### src/rtl/uart_pkg.sv
// Shared UART definitions: receiver state encoding, frame geometry and default baud divisor.
package uart_pkg;

  typedef enum logic [1:0] {
    IDLE,
    RX,
    STOP_CHK
  } rx_state_t;

  localparam int FRAME_BITS       = 10;
  localparam int DATA_BITS        = 8;
  localparam int CNT_W            = 16;
  // 50 MHz system clock at 19200 baud
  localparam int DEFAULT_BAUD_DIV = 2604;

endpackage

### src/rtl/uart_rx_fsm_if.sv
// Parallel-side and line-side signals of the UART receive engine.
interface uart_rx_fsm_if;

  logic                           start_edge;
  logic                           rx_synch;
  logic                           clr_rdy;
  logic [uart_pkg::DATA_BITS-1:0] rx_data;
  logic                           rdy;
  logic                           framing_err;
  logic                           busy;

  // master: upstream edge detector plus consumer; slave: the receiver itself
  modport master (
    output start_edge, rx_synch, clr_rdy,
    input  rx_data, rdy, framing_err, busy
  );

  modport slave (
    input  start_edge, rx_synch, clr_rdy,
    output rx_data, rdy, framing_err, busy
  );

endinterface

### src/rtl/uart_rx_fsm_baud_cnt.sv
// Loadable down-counter that parks at zero; zero flags the count-expired point.
module baud_cnt #(
  parameter int W = 16
) (
  input  logic         clk,
  input  logic         rst,
  input  logic         load,
  input  logic [W-1:0] load_val,
  output logic         zero
);

  logic [W-1:0] count_reg;

  always_ff @(posedge clk) begin
    if (rst) begin
      count_reg <= '0;
    end else if (load) begin
      count_reg <= load_val;
    end else if (count_reg != '0) begin
      count_reg <= count_reg - 1'b1;
    end
  end

  assign zero = (count_reg == '0);

endmodule

### src/rtl/uart_rx_fsm.sv
// 8N1 receive engine: triggered by an upstream falling-edge pulse, samples the
// synchronized line at mid-bit and presents the byte with sticky rdy/framing_err.
module uart_rx_fsm
  import uart_pkg::*;
#(
  parameter int BAUD_DIV = DEFAULT_BAUD_DIV
) (
  input  logic           clk,
  input  logic           rst,
  uart_rx_fsm_if.slave   rx_if
);

  localparam logic [CNT_W-1:0] HALF_LOAD = CNT_W'(BAUD_DIV / 2);
  localparam logic [CNT_W-1:0] BIT_LOAD  = CNT_W'(BAUD_DIV - 1);
  localparam logic [3:0]       LAST_IDX  = 4'(FRAME_BITS - 1);

  rx_state_t              state_reg,   state_next;
  logic [3:0]             bit_idx_reg, bit_idx_next;
  logic [DATA_BITS:0]     sr_reg,      sr_next;
  logic [DATA_BITS-1:0]   rx_data_reg, rx_data_next;
  logic                   rdy_reg,     rdy_next;
  logic                   ferr_reg,    ferr_next;
  logic                   busy_reg,    busy_next;

  logic                   cnt_load;
  logic [CNT_W-1:0]       cnt_load_val;
  logic                   cnt_zero;

  baud_cnt #(.W(CNT_W)) u_baud_cnt (
    .clk      (clk),
    .rst      (rst),
    .load     (cnt_load),
    .load_val (cnt_load_val),
    .zero     (cnt_zero)
  );

  always_ff @(posedge clk) begin
    if (rst) begin
      state_reg   <= IDLE;
      bit_idx_reg <= '0;
      sr_reg      <= '0;
      rx_data_reg <= '0;
      rdy_reg     <= 1'b0;
      ferr_reg    <= 1'b0;
      busy_reg    <= 1'b0;
    end else begin
      state_reg   <= state_next;
      bit_idx_reg <= bit_idx_next;
      sr_reg      <= sr_next;
      rx_data_reg <= rx_data_next;
      rdy_reg     <= rdy_next;
      ferr_reg    <= ferr_next;
      busy_reg    <= busy_next;
    end
  end

  always_comb begin
    state_next   = state_reg;
    bit_idx_next = bit_idx_reg;
    sr_next      = sr_reg;
    rx_data_next = rx_data_reg;
    rdy_next     = rdy_reg;
    ferr_next    = ferr_reg;
    cnt_load     = 1'b0;
    cnt_load_val = HALF_LOAD;

    // Acknowledge is applied first so a same-cycle commit overrides it
    if (rx_if.clr_rdy) begin
      rdy_next  = 1'b0;
      ferr_next = 1'b0;
    end

    case (state_reg)
      IDLE: begin
        if (rx_if.start_edge) begin
          state_next   = RX;
          cnt_load     = 1'b1;
          cnt_load_val = HALF_LOAD;
          bit_idx_next = '0;
          ferr_next    = 1'b0;
        end
      end

      RX: begin
        if (cnt_zero) begin
          cnt_load     = 1'b1;
          cnt_load_val = BIT_LOAD;
          bit_idx_next = bit_idx_reg + 4'd1;
          if (bit_idx_reg == '0) begin
            if (rx_if.rx_synch) begin
              state_next = IDLE;
            end
          end else begin
            // Data bits and the stop bit all shift in; stop ends up in the MSB
            sr_next = {rx_if.rx_synch, sr_reg[DATA_BITS:1]};
            if (bit_idx_reg == LAST_IDX) begin
              state_next = STOP_CHK;
            end
          end
        end
      end

      STOP_CHK: begin
        if (sr_reg[DATA_BITS]) begin
          rx_data_next = sr_reg[DATA_BITS-1:0];
          rdy_next     = 1'b1;
        end else begin
          ferr_next    = 1'b1;
        end
        state_next = IDLE;
      end

      default: begin
        state_next = IDLE;
      end
    endcase

    busy_next = (state_next != IDLE);
  end

  assign rx_if.rx_data     = rx_data_reg;
  assign rx_if.rdy         = rdy_reg;
  assign rx_if.framing_err = ferr_reg;
  assign rx_if.busy        = busy_reg;

endmodule

### src/flat_wrapper.sv
// flat-port wrapper written by rule: the top's interface ports become plain ports
module uart_rx_fsm_flat import uart_pkg::*;
#(
  parameter int BAUD_DIV = DEFAULT_BAUD_DIV
)
  (clk, rst, rx_if_start_edge, rx_if_rx_synch, rx_if_clr_rdy, rx_if_rx_data, rx_if_rdy, rx_if_framing_err, rx_if_busy);
  uart_rx_fsm_if rx_if_i ();
  input  logic clk;
  input  logic rst;
  input wire logic [$bits(rx_if_i.start_edge)-1:0] rx_if_start_edge;
  input wire logic [$bits(rx_if_i.rx_synch)-1:0] rx_if_rx_synch;
  input wire logic [$bits(rx_if_i.clr_rdy)-1:0] rx_if_clr_rdy;
  output wire logic [$bits(rx_if_i.rx_data)-1:0] rx_if_rx_data;
  output wire logic [$bits(rx_if_i.rdy)-1:0] rx_if_rdy;
  output wire logic [$bits(rx_if_i.framing_err)-1:0] rx_if_framing_err;
  output wire logic [$bits(rx_if_i.busy)-1:0] rx_if_busy;
  assign rx_if_i.start_edge = rx_if_start_edge;
  assign rx_if_i.rx_synch = rx_if_rx_synch;
  assign rx_if_i.clr_rdy = rx_if_clr_rdy;
  assign rx_if_rx_data = rx_if_i.rx_data;
  assign rx_if_rdy = rx_if_i.rdy;
  assign rx_if_framing_err = rx_if_i.framing_err;
  assign rx_if_busy = rx_if_i.busy;
  uart_rx_fsm #(.BAUD_DIV(BAUD_DIV)) u_core (.clk(clk), .rst(rst), .rx_if(rx_if_i));
endmodule
### config.mk
export PLATFORM = asap7
export DESIGN_NAME = uart_rx_fsm_flat
export DESIGN_NICKNAME = d
export VERILOG_FILES = /design/src/rtl/uart_pkg.sv /design/src/rtl/uart_rx_fsm_if.sv /design/src/rtl/uart_rx_fsm_baud_cnt.sv /design/src/rtl/uart_rx_fsm.sv /design/src/flat_wrapper.sv
export SDC_FILE = /design/constraint.sdc
export NUM_CORES = 1
export LEC_CHECK = 0
export ABC_CLOCK_PERIOD_IN_PS = 600
export BUFFER_PORTS_ARGS = -buffer_cell BUFx2_ASAP7_75t_R
export CAP_MARGIN = 40
export CELL_PAD_IN_SITES_DETAIL_PLACEMENT = 1
export CELL_PAD_IN_SITES_GLOBAL_PLACEMENT = 1
export CORE_AREA = 1 1 10.3 10.5
export CORNER = TC
export CTS_CLUSTER_SIZE = 16
export DETAILED_ROUTE_END_ITERATION = 10
export DIE_AREA = 0 0 11.3 11.5
export GPL_ROUTABILITY_DRIVEN = 0
export PLACE_DENSITY = 0.71
export SLEW_MARGIN = 20
export SYNTH_ARGS = -nofsm -noshare
export SYNTH_HDL_FRONTEND = slang
export SYNTH_SLANG_ARGS = --single-unit
### constraint.sdc
# times in ps, capacitances in fF
create_clock -name clk -period 600 [get_ports clk]
set_input_delay 30 -clock clk [delete_from_list [all_inputs] [get_ports clk]]
set_output_delay 30 -clock clk [all_outputs]
set_load 2 [all_outputs]
==> qor.txt, run 1 <==
status: finished clean
Ports: 16
DR DRC count: 0
max cap viols: 0
# hold bufs at CTS: 4
mean routed wirelength per cell: 1.621 µm
TritonRoute pass-1 iters: 2
VDD IR max: 1.559 mV
Seq cells post-synth: 42
Overflow after GRT: 0
die height: 11.50 µm
area of the multi-input gates: 14.57 µm²
worst slack, placed: 291.3 ps
Critical Path RT: 645 ps
DR vias: 1,889
Syn Area/Cell: 0.1327 µm²
CP arrival: 357 ps
Int Pwr: 147.7 µW
CORE AREA: 84.77 µm²
largest net degree at the start of global routing: 24
row count: 34
register area share after synthesis: 41.94%
final worst setup slack: 288.0 ps
RSZ-0062 raised after global routing: false
H-tree levels: 2
global-route wire length before repair: 833 µm
setup bufs post-CTS: 0
CP Capture Type: flip-flop
antenna diode count: 0
dpl hpwl: 356.6 µm
Tmin final: 312.0 ps
Root Driver: BUFx2
cts bufs inserted: 5
fin nets: 242
switch share: 27.07%
pwr dens: 6142 nW/µm²
vias per cell: 6.173
Clock Skews: 5.639 ps
LEAKAGE: 30.10 nW
Logic pwr share: 18.4%
Reg area: 12.25 µm²
final slew viol count: 0
crit start category: flip-flop
flip-flop count of the largest register after layout: 16
Max Clk Rate: 3205 MHz
kind of critical path: flip-flop to flip-flop
chip width: 11.30 µm
syn nets: 225
clk sinks: 42
number of synthesis warnings: 1
die area: 130.0 µm²
cts repair resizes: 0
Cell Area, Synth: 29.20 µm²
Area Growth Syn to Fin: 12.93%
1st-iter DRT viols: 48
final hold violation count: 0
number of global-route vias before repair: 1,872
Tcrit/Tclk final: 52.00%
CTS tree: built
Longest Clk Path Bufs: 2
Final setup viols: 0
count of unique library cells instantiated by Yosys: 32
Clk network pwr share: 35.4%
relative max-transition margin: 54.30%
clk slew on worst S/H paths: 42 ps
clock latency on the worst-skew pair: 56 ps
final WL: 496 µm
initial core utilization: 34.45%
Net Sw Power: 54.84 µW
Seq pwr share: 46.2%
ANT nets after route: 0
CP max FO: 12
I/O Buffers: 15
Worst-Margin Slew: 146.2 ps
GR Util All Layers: 4.876%
share of cells above drive strength 1: 36.13%
hold crit path type: input port to flip-flop
Fillers: 499
Syn Inst Count: 220
Fin Setup TNS: 0 ps
==> per-stage QoR <==
stage | cells | util [%] | hold slack, ps | power [mW] | area [µm²]
6_report | 306 | 38.91 | 12.31 | 0.2026 | 32.98
5_1_grt | 306 | 38.91 | 10.60 | 0.2077 | 32.98
4_1_cts | 306 | 38.91 | 11.29 | 0.2041 | 32.98
3_5_place_dp | 294 | 37.01 | 63.08 | 0.1345 | 31.38
3_3_place_gp | 294 | 37.01 | 63.23 | 0.1343 | 31.38
2_1_floorplan | 220 | - | 42.85 | 0.1323 | 29.20
==> Yosys cell counts <==
library cell  number  share of area [%]
DFFHQNx1          42                 42
INVx1             34                5.1
NAND2x1           26                7.8
OA211x2           22                8.8
AND3x1            14                4.2
OA21x2            11                3.8
AND2x2             8                2.4
AO21x1             7                2.1
NOR2x1             7                2.1
AND4x1             5                1.7
AND4x2             5                2.0
AOI21x1            5                2.0
BUFx2              5                1.2
OR3x1              4                1.2
XNOR2x2            3                1.6
AND5x2             2                2.0
BUFx3              2               0.60
NAND3x1            2                1.1
OAI21x1            2               0.80
OR4x1              2               0.70
AND2x6             1               0.60
AND3x2             1               0.35
AND3x4             1               0.70
AO32x1             1               0.40
BUFx12f            1               0.90
BUFx4              1               0.35
NAND2x2            1               0.50
NAND3x2            1                1.0
NOR2x2             1               0.50
OA33x2             1               0.50
OR5x1              1               0.40
XOR2x2             1               0.55
==> cell usage in the layout (no fill, tap or decap) <==
cell / netlist / final
AND2x6: 1 / 1
OR5x1: 1 / 1
AO21x1: 7 / 7
AND4x1: 5 / 5
OAI21x1: 2 / 2
NAND2x2: 1 / 1
AND3x2: 1 / 1
AND3x4: 1 / 1
XOR2x2: 1 / 1
AND2x2: 8 / 8
INVx3: 0 / 1
INVx1: 34 / 34
AND3x1: 14 / 14
DFFHQNx1: 42 / 42
NOR2x2: 1 / 1
AND4x2: 5 / 5
XNOR2x2: 3 / 3
NAND2x1: 26 / 26
NAND3x1: 2 / 2
NAND3x2: 1 / 1
OA21x2: 11 / 11
OR3x1: 4 / 4
AOI21x1: 5 / 5
OA211x2: 22 / 22
NOR2x1: 7 / 7
OA33x2: 1 / 1
AND5x2: 2 / 2
BUFx24: 0 / 2
AO32x1: 1 / 1
BUFx2: 5 / 24
OR4x1: 2 / 2
==> power groups by stage <==
| stage | clock network, mW | logic (mW) | registers (mW) |
|---|---|---|---|
| 6_report | 0.0716 | 0.0373 | 0.0936 |
| 5_1_grt | 0.0745 | 0.0393 | 0.0940 |
| 2_1_floorplan | 0 | 0.0359 | 0.0964 |
| 3_3_place_gp | 0 | 0.0370 | 0.0973 |
| 4_1_cts | 0.0731 | 0.0375 | 0.0936 |
| 3_5_place_dp | 0 | 0.0371 | 0.0974 |
==> worst paths after layout <==
check,depth (start not counted),start,endpoint,slack (ps)
worst max-delay path,5,u_core.u_baud_cnt.count_reg[0],u_core.bit_idx_reg[3],288
worst min-delay path,3,rst,u_core.u_baud_cnt.count_reg[10],12
worst max register to register,5,u_core.u_baud_cnt.count_reg[0],u_core.bit_idx_reg[3],288
worst min register to register,1,u_core.u_baud_cnt.count_reg[0],u_core.u_baud_cnt.count_reg[0],73
==> kinds of logic after synthesis <==
logic type                synth area share, %
AOI/OAI and AO/OA                       18.42
xor gates and xnor gates                2.197
buffers and inverters                   8.188
DFF                                     41.94
and+or+nand+nor                         29.26
==> layout make-up <==
| class | instances | area share [%] |
|---|---|---|
| multi-input cells | 135 | 44.16 |
| flip-flops and latches | 42 | 37.14 |
| well taps | 68 | 6.012 |
| inverters | 34 | 4.509 |
| repair buffers | 19 | 4.200 |
| clock buffers | 7 | 3.758 |
| clock inverters | 1 | 0.2210 |
==> metal layers <==
layer	vias up	track usage, %	routed length (µm)
M2	1055	11.13	217
M4	13	1.421	17
M5	0	1.773	17
M3	40	9.533	243
M6	0	0	0
M7	-	0	0
M1	781	-	-
==> worst max-delay path, stage by stage (launching register included) <==
cell and delay [ps]:
DFFHQNx1 81, AND5x2 53, AND4x2 69, AND4x2 46
AO21x1 21, AND3x2 28
(Power assumes the default switching activity.)
==> run 2, diff against run 1 <==
ABC_CLOCK_PERIOD_IN_PS = 285   (was 600)
PLACE_DENSITY = 0.74   (was 0.71)
clock period = 285 ps   (was 600 ps; I/O delays follow)
==> run 2 against run 1 <==
Against the previous run:
- sequential power grew 100%
- global-route usage grew 0.45 points
- combinational power increased to 2.9 times the previous value
- sequential cell count stayed put
- critical endpoint is now u_core.u_baud_cnt.count_reg[13]
==> qor.txt, run 2 (synthesis results as in run 1) <==
final slew viol count: 0 (unchanged)
final instance area: 35.31 µm² (+7.1%)
I/O Buffers: 15 (unchanged)
pwr dens: 11,780 nW/µm² (+92%)
kind of critical path: flip-flop to flip-flop
worst slack, placed: 8.358 ps (-282.9 ps)
Fin Setup TNS: 0 ps (unchanged)
Hold Path Origin: rst
CP Capture Type: flip-flop
CP startpoint: u_core.u_baud_cnt.count_reg[3]
Ports: 16 (unchanged)
Longest Clk Path Bufs: 2 (unchanged)
antenna diode count: 0 (unchanged)
Reg-to-Reg End: u_core.u_baud_cnt.count_reg[13]
clk slew on worst S/H paths: 41 ps (about the same)
VDD IR max: 2.188 mV (+40%)
Hold Path Depth: 5 (+2)
Max Clk Rate: 3657 MHz (+14%)
placed cell areas: 33.21 µm² (+5.9%)
share of cells above drive strength 1: 42.91% (+6.8 points)
DR DRC count: 0 (unchanged)
dpl hpwl: 386.6 µm (+8.4%)
fin nets: 272 (+12%)
final worst setup slack: 11.55 ps (-276.5 ps)
Root Driver: BUFx2
GR Util All Layers: 5.328% (+0.45 points)
chip width: 11.30 µm (unchanged)
DR WL M4: 23 µm (+35%)
Tcrit/Tclk final: 95.95% (+44 points)
CP arrival: 331 ps (-26 ps)
flip-flop count of the largest register after layout: 16 (unchanged)
DR vias: 2,052 (+8.6%)
LEAKAGE: 33.87 nW (+13%)
Worst-Margin Slew: 64.76 ps (-81.47 ps)
die area: 130.0 µm² (unchanged)
Overflow after GRT: 0 (unchanged)
largest net degree at the start of global routing: 23 (-4.2%)
clock latency on the worst-skew pair: 56 ps (about the same)
1st-iter DRT viols: 36 (-25%)
flop2flop setup slack: 12 ps (-276 ps)
ANT nets after route: 0 (unchanged)
cells on worst reg2reg path: 6 (+1)
row count: 34 (unchanged)
die height: 11.50 µm (unchanged)
CTS tree: built
Tmin final: 273.5 ps (-38.54 ps)
global-route wire length before repair: 895 µm (+7.4%)
hold crit path type: input port to flip-flop
most frequent cells in the layout: DFFHQNx1, INVx1, BUFx2, NAND2x1, BUFx3
relative max-transition margin: 79.76% (+25 points)
Final setup viols: 0 (unchanged)
CORE AREA: 84.77 µm² (unchanged)
RSZ-0062 raised after global routing: false
clk sinks: 42 (unchanged)
vias per cell: 6.107 (-1.1%)
Critical Path RT: 342 ps (-303 ps)
number of global-route vias before repair: 1,974 (+5.4%)
initial core utilization: 34.45% (unchanged)
most common cell after layout, fill and taps aside: DFFHQNx1
DR WL M3: 276 µm (+14%)
mean routed wirelength per cell: 1.613 µm (-0.48%)
RR Startpoint: u_core.u_baud_cnt.count_reg[3]
Area Growth Syn to Fin: 20.92%
WHS Endpoint: u_core.u_baud_cnt.count_reg[2]
final WL: 542 µm (+9.3%)
H-tree levels: 2 (unchanged)
max cap viols: 0 (unchanged)
status: finished clean
cts bufs inserted: 5 (unchanged)
crit start category: flip-flop
CP max FO: 8 (-4)
final hold violation count: 0 (unchanged)
Clock Skews: 6.325 ps (+0.6858 ps)
WL M2: 222 µm (+2.3%)
TritonRoute pass-1 iters: 2 (unchanged)
## run 2: through the flow
| step | hold WS, ps | utilization, % | power [mW] | std cells |
|---|---|---|---|---|
| 4_1_cts | 0.2957 | 40.90 | 0.4113 | 330 |
| 3_5_place_dp | 46.36 | 39.18 | 0.2991 | 315 |
| 6_report | 10.07 | 41.66 | 0.4161 | 336 |
| 2_1_floorplan | 27.10 | - | 0.2785 | 220 |
| 3_3_place_gp | 46.04 | 39.18 | 0.2981 | 315 |
| 5_1_grt | 8.742 | 41.66 | 0.4266 | 336 |
## run 2: power by group
group | switching (mW) | total (mW) | internal (mW)
clock network | 0.0600 | 0.117 | 0.0574
registers | 0.00583 | 0.191 | 0.185
logic | 0.0539 | 0.107 | 0.0535
total | 0.120 | 0.416 | 0.296
## run 2: worst max-delay path by stage
stage | to | cells after the start
floorplan | u_core.sr_reg[2] | 6
global placement | u_core.bit_idx_reg[3] | 5
detailed placement | u_core.bit_idx_reg[3] | 5
CTS | u_core.u_baud_cnt.count_reg[9] | 6
global route | u_core.u_baud_cnt.count_reg[13] | 6
finish | u_core.u_baud_cnt.count_reg[13] | 6
## run 2: area by class of cell
class	instances	area, µm²
Tap cell	68	1.983
Fill cell	547	49.46
Clock inverter	1	0.07290
Multi-Input combinational cell	136	14.73
Timing Repair Buffer	48	3.922
Clock buffer	7	0.8748
Inverter	34	1.487
Sequential cell	42	12.25
## run 2: timing repair
action                                  4_1_cts  5_1_grt
endpoints found under the setup margin        0        7
resized for setup                             0        0
endpoints found under the hold margin         9        1
hold buffers                                  7        1
setup buffers                                 0        4
## run 2: layer usage
metal / global-route usage (%) / vias up / part of all wire, %
M6: 0 / 0 / 0
M4: 1.295 / 22 / 4.2
M1: - / 843 / -
M3: 10.47 / 67 / 51
M7: 0 / - / 0
M2: 12.06 / 1120 / 41
M5: 2.248 / 0 / 3.3
## run 2: worst max-delay path: stages, from the launching register on
cell and delay (ps):
DFFHQNx1 65, AND5x2 48, AND4x2 57, BUFx6f 27, NAND2x2 10, AND2x2 26
OA211x2 39
==> run 3, diff against run 2 <==
CORE_AREA = 1 1 9.7 9.9   (was 1 1 10.3 10.5)
DIE_AREA = 0 0 10.7 10.9   (was 0 0 11.3 11.5)
PLACE_DENSITY = 0.81   (was 0.74)
==> run 3 against run 2 <==
Against the previous run:
- fmax down 0.87%
- sequential power about the same
- setup slack worse by 2.4 ps
- sequential cell count unchanged
- combinational power down 8%
- wire length down 2.6%
- via count down 3.6%
- clock-buffer cell count up 1
- final cell count down 4.2%
- first-iteration DRC count up 5.6%
- worst hold slack worse by 6.2 ps
- largest power group unchanged
==> qor.txt, run 3 (synthesis results as in run 1) <==
Critical path buffers and inverters: 1 (unchanged)
DR vias: 1,978 (-3.6%)
switch share: 27.60% (-1.2 points)
Final Non-Filler Cells: 322 (-4.2%)
CTS tree: built
final slew viol count: 0 (unchanged)
Net Sw Power: 117.0 µW (-2.3%)
fin nets: 262 (-3.7%)
worst slack, placed: 16.45 ps (+8.092 ps)
die area: 116.6 µm² (-10%)
pwr dens: 12,340 nW/µm² (+4.7%)
Ports: 16 (unchanged)
CP max stage delay: 69 ps (+5 ps)
relative max-transition margin: 74.45% (-5.3 points)
Slowest-stage cell, CP: DFFHQNx1
Clk network pwr share: 31.3% (+3.1 points)
global-route wire length before repair: 877 µm (-2.0%)
Tmin final: 275.9 ps (+2.413 ps)
TritonRoute pass-1 iters: 3 (+1)
Area Growth Syn to Fin: 17.72%
Critical Path RT: 329 ps (-14 ps)
Final Util: 46.05% (+4.4 points)
Clock Skews: 6.074 ps (-0.2514 ps)
Int Pwr: 307.1 µW (+3.6%)
dpl hpwl: 383.5 µm (-0.80%)
# hold bufs at CTS: 7 (unchanged)
Root Driver: BUFx2
hold crit path type: input port to flip-flop
status: finished clean
ANT nets after route: 0 (unchanged)
chip width: 10.70 µm (-5.3%)
Logic pwr share: 23.2% (-2.6 points)
hold slack: 3.888 ps (-6.182 ps)
most common cell after layout, fill and taps aside: DFFHQNx1
Final setup viols: 0 (unchanged)
CORE AREA: 74.65 µm² (-12%)
row count: 32 (-5.9%)
final worst setup slack: 9.133 ps (-2.413 ps)
vias per cell: 6.143 (+0.58%)
cts bufs inserted: 5 (unchanged)
cts repair resizes: 0 (unchanged)
GR Util All Layers: 5.815% (+0.49 points)
Longest Clk Path Bufs: 2 (unchanged)
clk slew on worst S/H paths: 39 ps (-2 ps)
crit-path cells: AND5x2, BUFx3, AND4x2, AND4x1, XNOR2x2, AND2x2
initial core utilization: 39.12% (+4.7 points)
share of cells above drive strength 1: 41.09% (-1.8 points)
Worst-Margin Slew: 81.76 ps (+17.00 ps)
final WL: 528 µm (-2.6%)
H-tree levels: 2 (unchanged)
CP arrival: 320 ps (-11 ps)
flip-flop count of the largest register after layout: 16 (unchanged)
Overflow after GRT: 0 (unchanged)
Seq pwr share: 45.5% (-0.5 points)
die height: 10.90 µm (-5.2%)
Max Clk Rate: 3625 MHz (-0.87%)
antenna diode count: 0 (unchanged)
Tcrit/Tclk final: 96.80% (+0.85 points)
CP Capture Type: flip-flop
VDD IR max: 3.745 mV (+71%)
LEAKAGE: 32.56 nW (-3.9%)
clk sinks: 42 (unchanged)
max cap viols: 0 (unchanged)
I/O Buffers: 15 (unchanged)
setup bufs post-CTS: 0 (unchanged)
mean routed wirelength per cell: 1.640 µm (+1.7%)
most frequent cells in the layout: DFFHQNx1, INVx1, BUFx2, NAND2x1, OA211x2
clock latency on the worst-skew pair: 57 ps (about the same)
largest net degree at the start of global routing: 23 (unchanged)
dpl cells: 307 (-2.5%)
RSZ-0062 raised after global routing: false
kind of critical path: flip-flop to flip-flop
1st-iter DRT viols: 38 (+5.6%)
CP max FO: 6 (-2)
family with the most delay on the worst path: simple AND/OR/NAND/NOR gates
Fin Setup TNS: 0 ps (unchanged)
final hold violation count: 0 (unchanged)
number of global-route vias before repair: 1,994 (+1.0%)
DR DRC count: 0 (unchanged)
crit start category: flip-flop
## run 3: worst paths after layout
| check | startpoint | endpoint | slack, ps | depth (start not counted) |
|---|---|---|---|---|
| hold reg to reg | u_core.rx_if.rdy | u_core.rx_if.rdy | 75 | 2 |
| setup reg to reg | u_core.u_baud_cnt.count_reg[2] | u_core.u_baud_cnt.count_reg[12] | 9 | 6 |
| hold / removal | rx_if_rx_synch | u_core.sr_reg[8] | 4 | 3 |
| setup / recovery | u_core.u_baud_cnt.count_reg[2] | u_core.u_baud_cnt.count_reg[12] | 9 | 6 |
## run 3: worst min-delay path, delay by kind of cell
family,cells,cell delay [ps]
AOI/OAI and AO/OA,1,30
buffers and inverters,2,33
## run 3: metrics by stage
stage / power, mW / cell area (µm²)
after global placement: 0.2956 / 32.75
after CTS: 0.4252 / 34.38
after global routing: 0.4332 / 34.38
final: 0.4241 / 34.38
after detailed placement: 0.2970 / 32.75
after floorplan: 0.2785 / 29.20
## run 3: cell type report
cell class              instances  area [µm²]
well taps                      64       1.866
repair buffers                 39       3.091
inverters                      34       1.487
flip-flops and latches         42       12.25
multi-input cells             135       14.57
fillers                       477       40.27
clock buffers                   8       1.123
## run 3: routing by layer
layer | routed length, µm | part of all wire (%) | GRT usage [%] | vias up
M3 | 265 | 50 | 11.42 | 43
M6 | 0 | 0 | 0 | 0
M1 | - | - | - | 821
M7 | 0 | 0 | 0 | -
M2 | 227 | 43 | 13.22 | 1095
M5 | 14 | 2.7 | 2.017 | 0
M4 | 20 | 3.8 | 1.630 | 19
## run 3: power groups by stage
stage / Clock, mW / Sequential [mW] / Combinational, mW
floorplan: 0 / 0.203 / 0.0755
global placement: 0 / 0.201 / 0.0949
detailed placement: 0 / 0.201 / 0.0960
CTS: 0.134 / 0.193 / 0.0983
global route: 0.138 / 0.193 / 0.102
finish: 0.133 / 0.193 / 0.0984
